[src/rtl/nec_prefetch_pkg.sv]
// Shared prefetch types: queue depth seen by nec_decode, FSM states and the
// segment:offset to physical address mapping used for word fetches.
package nec_prefetch_pkg;

  localparam int IPQ_BYTES = 8;

  typedef enum logic [1:0] {
    IDLE    = 2'd0,
    REQ     = 2'd1,
    DISCARD = 2'd2
  } prefetch_state_e;

  // Even word address inside the segment, wrapped to the 20-bit bus.
  function automatic logic [19:0] phys_word_addr(input logic [15:0] seg,
                                                 input logic [15:0] off);
    return {seg, 4'h0} + {4'h0, off[15:1], 1'b0};
  endfunction

endpackage

[src/rtl/nec_prefetch.sv]
// Instruction prefetch unit: fills an 8-byte, address-indexed circular queue
// from 16-bit bus fetches and exposes it to nec_decode as ipq/ipq_len.
module nec_prefetch
  import nec_prefetch_pkg::*;
#(
  parameter int QUEUE_BYTES = IPQ_BYTES
) (
  input  logic                        clk,
  input  logic                        reset_n,
  input  logic                        ce_1,
  input  logic                        ce_2,
  input  logic [15:0]                 ps,
  input  logic [15:0]                 decode_pc,
  input  logic                        set_pc,
  input  logic [15:0]                 new_pc,
  input  logic                        fetch_inhibit,
  output logic                        fetch_req,
  output logic [19:0]                 fetch_addr,
  input  logic                        fetch_ack,
  input  logic [15:0]                 fetch_data,
  output logic [QUEUE_BYTES-1:0][7:0] ipq,
  output logic [3:0]                  ipq_len
);

  prefetch_state_e r_state, w_state_nxt;
  logic [15:0]                 r_fetch_pc, w_fetch_pc_nxt;
  logic [19:0]                 r_fetch_addr;
  logic [QUEUE_BYTES-1:0][7:0] r_ipq;

  logic                        w_ce, w_flush, w_ack, w_fill, w_issue;
  logic [3:0]                  w_ipq_len;
  logic [2:0]                  w_idx, w_idx_hi;
  logic [QUEUE_BYTES-1:0]      w_byte_we;
  logic [QUEUE_BYTES-1:0][7:0] w_byte_wd;

  assign w_ce      = ce_1 | ce_2;
  assign w_flush   = w_ce & set_pc;
  assign w_ipq_len = r_fetch_pc[3:0] - decode_pc[3:0];
  assign w_ack     = ce_2 & fetch_ack & (r_state != IDLE);
  // A flush coinciding with the ack wins, so that word never reaches the queue.
  assign w_fill    = w_ack & (r_state == REQ) & ~set_pc;
  assign w_issue   = ce_1 & (r_state == IDLE) & ~fetch_inhibit & ~set_pc &
                     (w_ipq_len <= 4'd6);
  assign w_idx     = r_fetch_pc[2:0];
  assign w_idx_hi  = w_idx + 3'd1;

  // NOTE: every always_comb output gets a default first, so no path leaves a
  // value unassigned and no latch is inferred.
  always_comb begin
    w_state_nxt = r_state;
    unique case (r_state)
      IDLE:    if (w_issue) w_state_nxt = REQ;
      REQ:     if (w_ack) w_state_nxt = IDLE;
               else if (w_flush) w_state_nxt = DISCARD;
      DISCARD: if (w_ack) w_state_nxt = IDLE;
      default: w_state_nxt = IDLE;
    endcase
  end

  always_comb begin
    w_fetch_pc_nxt = r_fetch_pc;
    w_byte_we      = '0;
    w_byte_wd      = '0;
    if (w_flush) begin
      w_fetch_pc_nxt = new_pc;
    end else if (w_fill) begin
      if (r_fetch_pc[0]) begin
        // Odd offset: only the high byte of the word belongs to the stream.
        w_byte_we[w_idx] = 1'b1;
        w_byte_wd[w_idx] = fetch_data[15:8];
        w_fetch_pc_nxt   = r_fetch_pc + 16'd1;
      end else begin
        w_byte_we[w_idx]    = 1'b1;
        w_byte_wd[w_idx]    = fetch_data[7:0];
        w_byte_we[w_idx_hi] = 1'b1;
        w_byte_wd[w_idx_hi] = fetch_data[15:8];
        w_fetch_pc_nxt      = r_fetch_pc + 16'd2;
      end
    end
  end

  // NOTE: sequential state uses non-blocking assignments so every register
  // samples pre-edge values regardless of statement order.
  always_ff @(posedge clk or negedge reset_n) begin
    if (!reset_n) begin
      r_state      <= IDLE;
      r_fetch_pc   <= '0;
      r_fetch_addr <= '0;
    end else if (w_ce) begin
      r_state    <= w_state_nxt;
      r_fetch_pc <= w_fetch_pc_nxt;
      if (w_issue) r_fetch_addr <= phys_word_addr(ps, r_fetch_pc);
    end
  end

  // NOTE: the queue array is reset on purpose so decode never sees X bytes.
  always_ff @(posedge clk or negedge reset_n) begin
    if (!reset_n) begin
      r_ipq <= '0;
    end else if (w_ce) begin
      for (int i = 0; i < QUEUE_BYTES; i++) begin
        if (w_byte_we[i]) r_ipq[i] <= w_byte_wd[i];
      end
    end
  end

  assign fetch_req  = (r_state != IDLE);
  assign fetch_addr = r_fetch_addr;
  assign ipq        = r_ipq;
  assign ipq_len    = w_ipq_len;

endmodule

[config.mk]
export PLATFORM = ihp-sg13g2
export DESIGN_NAME = nec_prefetch
export DESIGN_NICKNAME = d
export VERILOG_FILES = /design/src/rtl/nec_prefetch_pkg.sv /design/src/rtl/nec_prefetch.sv
export SDC_FILE = /design/constraint.sdc
export NUM_CORES = 1
export LEC_CHECK = 0
export ABC_CLOCK_PERIOD_IN_PS = 1900
export BUFFER_PORTS_ARGS = -buffer_cell sg13g2_buf_1
export CORE_ASPECT_RATIO = 0.8
export CORE_UTILIZATION = 53
export DETAILED_ROUTE_END_ITERATION = 7
export GPL_TIMING_DRIVEN = 1
export PLACE_DENSITY = 0.89
export SLEW_MARGIN = 10
export SYNTH_ARGS = -nofsm -noshare
export SYNTH_HDL_FRONTEND = slang
export SYNTH_SLANG_ARGS = --single-unit
[constraint.sdc]
create_clock -name clk -period 1.9 [get_ports clk]
set_input_delay 0.19 -clock clk [delete_from_list [all_inputs] [get_ports clk]]
set_output_delay 0.19 -clock clk [all_outputs]
set_load 0.005 [all_outputs]
==> results.tsv <==
stage	metric	value	unit
global_routing	grt_start_max_net_pins	17	
pwr	p_switching	0.00129	W
pwr	leakage	436	nW
route	wirelength	19.6	mm
floorplan	die_x	182	um
outcome	status	finished, violations left	
timing	slew_headroom	87.6	%
placed_design	port_buffers	146	
cells_and_area	final_nets	696	
hold_path	hold_path_class	in -> reg	
floorplan	core_area	16600	sq um
timing	hold_violations	0	
pwr	power.share.sequential	56.4	%
global_routing	grt.overflow.total	0	
timing	worst_pin_slew	311	ps
logic_synthesis	synth_cell_types	34	
logic_synthesis	synth_comb_area_leader	multiplexers	
clock_network	h-tree-depth	4	
global_routing	track_usage	9.71	%
cells_and_area	num_antenna_cells	0	
run	maxCapViolations	0	
placed_design	dp_hpwl	15.5	mm
cells_and_area	fin_util	65.4	%
outcome	failed_checks	fanout limit	
critical_path	startpoint_type	flip-flop	
floorplan	die-area	27700	sq um
cells_and_area	drive_above_1_share	5.21	%
timing	period_share	92.5	%
clock_network	postCtsHoldBufs	0	
timing	fmax	569	MHz
critical_path	endpoint_kind	flip-flop	
clock_network	postCtsSetupBuffers	0	
logic_synthesis	synth_mux_area_share	14.9	%
timing	drv_slew	0	
route	via_per_inst	6.16	
global_routing	grt_pass1_wl	30.5	mm
critical_path	arrival	1930	ps
critical_path	path_cells	buf_1 > inv_1 > a21oi_1 > nor2_1 > xnor2_1 > nand3_1 > and3_1 > nor2b_1 > buf_1 > buf_2 > mux2_1	
placed_design	routabilityCongestion	0.563	
clock_network	cts_tree	built	
floorplan	fp-row-count	30	
timing	setup_viol	0	
timing	finalSetupTns	0	ps
logic_synthesis	yosysTopAreaCellShare	54.2	%
route	drt_iter0_markers	404	
logic_synthesis	syn_inst	453	
critical_path	cp_data_required_time	2080	ps
logic_synthesis	synth_nets	524	
critical_path	path_class	reg -> reg	
floorplan	pin_count	160	
clock_network	clockRootBuffer	buf_8	
logic_synthesis	synth_seq_cells	101	
critical_path	crit_top_cell	buf_1	
pwr	p_sw_share	19.8	%
pwr	ir_worst_vdd	10200	uV
clock_network	ctsResizeCount	0	
critical_path	max_stage_delay	250	ps
logic_synthesis	synthTopCellsByArea	dfrbpq_1, mux2_1, xnor2_1, o21ai_1, a21oi_1	
cells_and_area	syn_to_final_growth	19.0	%
route	drtAntennaViolNets	0	
clock_network	ctsLongestPathBuffers	2	
logic_synthesis	yosys.area_share.simple	10.4	%
clock_network	cts.sinks	101	
global_routing	grt_antenna_before_repair	0	
critical_path	cp_slowest_cell	dfrbpq_1	
route	drc	0	
pwr	clockPowerShare	29.4	%
floorplan	die_y	152	um
route	wl_per_cell	30.9	um
logic_synthesis	synth_xor_area_share	5.41	%
floorplan	initial_core_util	54.9	%
logic_synthesis	synth_compound_area_share	8.83	%
clock_network	numCtsBuffers	17	
logic_synthesis	syn_avg_cell_area	20.1	sq um
route	vias	3908	
clock_network	clk_latency	300	ps
floorplan	n_tap_cell	0	
timing	period_minus_slack	1760	ps
pwr	intPower	0.00524	W
route	drt-pass1-iter-count	4	
pwr	combPwrFrac	14.1	%
logic_synthesis	syn_area	9120	sq um
timing	skew	9.36	ps
critical_path	critPathMaxFanout	8	
logic_synthesis	yosysTopAreaCell	dfrbpq_1	
pwr	p_per_area	602	nW/um^2
logic_synthesis	ys_seq_area_share	54.2	%
clock_network	clkTransAtPathRegs	30	ps
logic_synthesis	synth_warnings	1	
timing	drv_fanout	1	
timing	rsz0062_at_grt	false	
logic_synthesis	synth_top_flop_cell	dfrbpq_1	
global_routing	grt_pass1_vias	4143	
## cells in the final DEF (no fill, tap or decap), types with 6 or more instances in the layout
master,netlist,layout
buf_1,15,185
dfrbpq_1,101,101
mux2_1,74,74
nor2_1,32,32
o21ai_1,30,30
a21oi_1,26,26
inv_1,13,24
nand2_1,24,24
xnor2_1,23,23
buf_16,0,16
xor2_1,11,11
a22oi_1,10,10
nor3_1,9,9
and2_1,9,9
a21o_1,8,8
nor2b_1,7,7
nand3_1,7,7
buf_2,10,6
## per-stage QoR
stage	total power [W]	instances	hold WS [ps]	setup slack, ps	instance area, sq um
2_1_floorplan	0.00423	453	286	407	9120
3_5_place_dp	0.00464	606	292	134	10000
6_report	0.00653	634	60.2	142	10900
4_1_cts	0.00658	634	50.4	149	10900
3_3_place_gp	0.00458	606	293	229	10000
5_1_grt	0.00678	634	61.1	9.90	10900
## power groups by stage
stage                     logic (W)  clock network [W]  registers, W
after floorplan            0.000576                  0       0.00365
after global placement     0.000893                  0       0.00369
after detailed placement   0.000926                  0       0.00371
after CTS                  0.000941            0.00195       0.00369
after global routing        0.00103            0.00202       0.00373
final                      0.000924            0.00192       0.00369
## critical path, delay by kind of cell (launching register included)
family	cells	cell delay [ps]
buf+inv	4	600
mux	1	190
simple gates	4	360
xor+xnor	1	110
flops	1	250
compound gates	1	130
## per-layer routing
metal | routed length [um] | up-vias | track usage [%]
Metal1 | - | 1987 | -
Metal2 | 10300 | 1834 | 24.4
Metal3 | 8850 | 87 | 15.3
Metal4 | 486 | 0 | 0.194
Metal5 | 0 | - | 0
## flip-flops by register name, indices dropped and copies added, names as in the netlist
signal,count
r_fetch_pc,16
ipq,64
fetch_addr,19
r_state,2
## kinds of logic after synthesis
family | count (synthesis)
XOR/XNOR | 34
AND/OR/NAND/NOR | 110
buffers and inverters | 52
other | 1
multiplexers | 75
AO/OA/AOI/OAI | 80
flip-flops | 101
## synthesized netlist by cell type (2+ instances only)
library cell / instances
dfrbpq_1: 101
mux2_1: 74
nor2_1: 32
o21ai_1: 30
a21oi_1: 26
nand2_1: 24
xnor2_1: 23
buf_1: 15
inv_1: 13
xor2_1: 11
a22oi_1: 10
buf_2: 10
and2_1: 9
buf_8: 9
nor3_1: 9
a21o_1: 8
nand3_1: 7
nor2b_1: 7
a221oi_1: 5
buf_4: 5
or2_1: 4
and3_1: 3
nand2b_1: 3
nand4_1: 3
and2_2: 2
nor2_2: 2
## area by class of cell
type	count	area, sq um
Clock buffer	17	749
Clock inverter	11	59.9
Fill cell	772	5740
Inverter	13	70.8
Multi-Input combinational cell	299	3610
Sequential cell	101	4950
Tie cell	1	7.26
Timing Repair Buffer	192	1410
## worst paths after layout
| path | from | endpoint | slack [ps] | cells past startpoint |
|---|---|---|---|---|
| worst max-delay path | r_fetch_pc[1]$_DFFE_PN0P_ | fetch_addr[9]$_DFFE_PN0P_ | 140 | 11 |
| worst min-delay path | new_pc[0] | r_fetch_pc[0]$_DFFE_PN0P_ | 60 | 3 |
| worst max register to register | r_fetch_pc[1]$_DFFE_PN0P_ | fetch_addr[9]$_DFFE_PN0P_ | 140 | 11 |
| worst min register to register | fetch_addr[16]$_DFFE_PN0P_ | fetch_addr[16]$_DFFE_PN0P_ | 300 | 2 |
| max in group asynchronous | reset_n | fetch_addr[6]$_DFFE_PN0P_ | 1140 | 3 |
| min in group asynchronous | reset_n | r_fetch_pc[10]$_DFFE_PN0P_ | 310 | 1 |
Power figures use the tool's default switching activity.
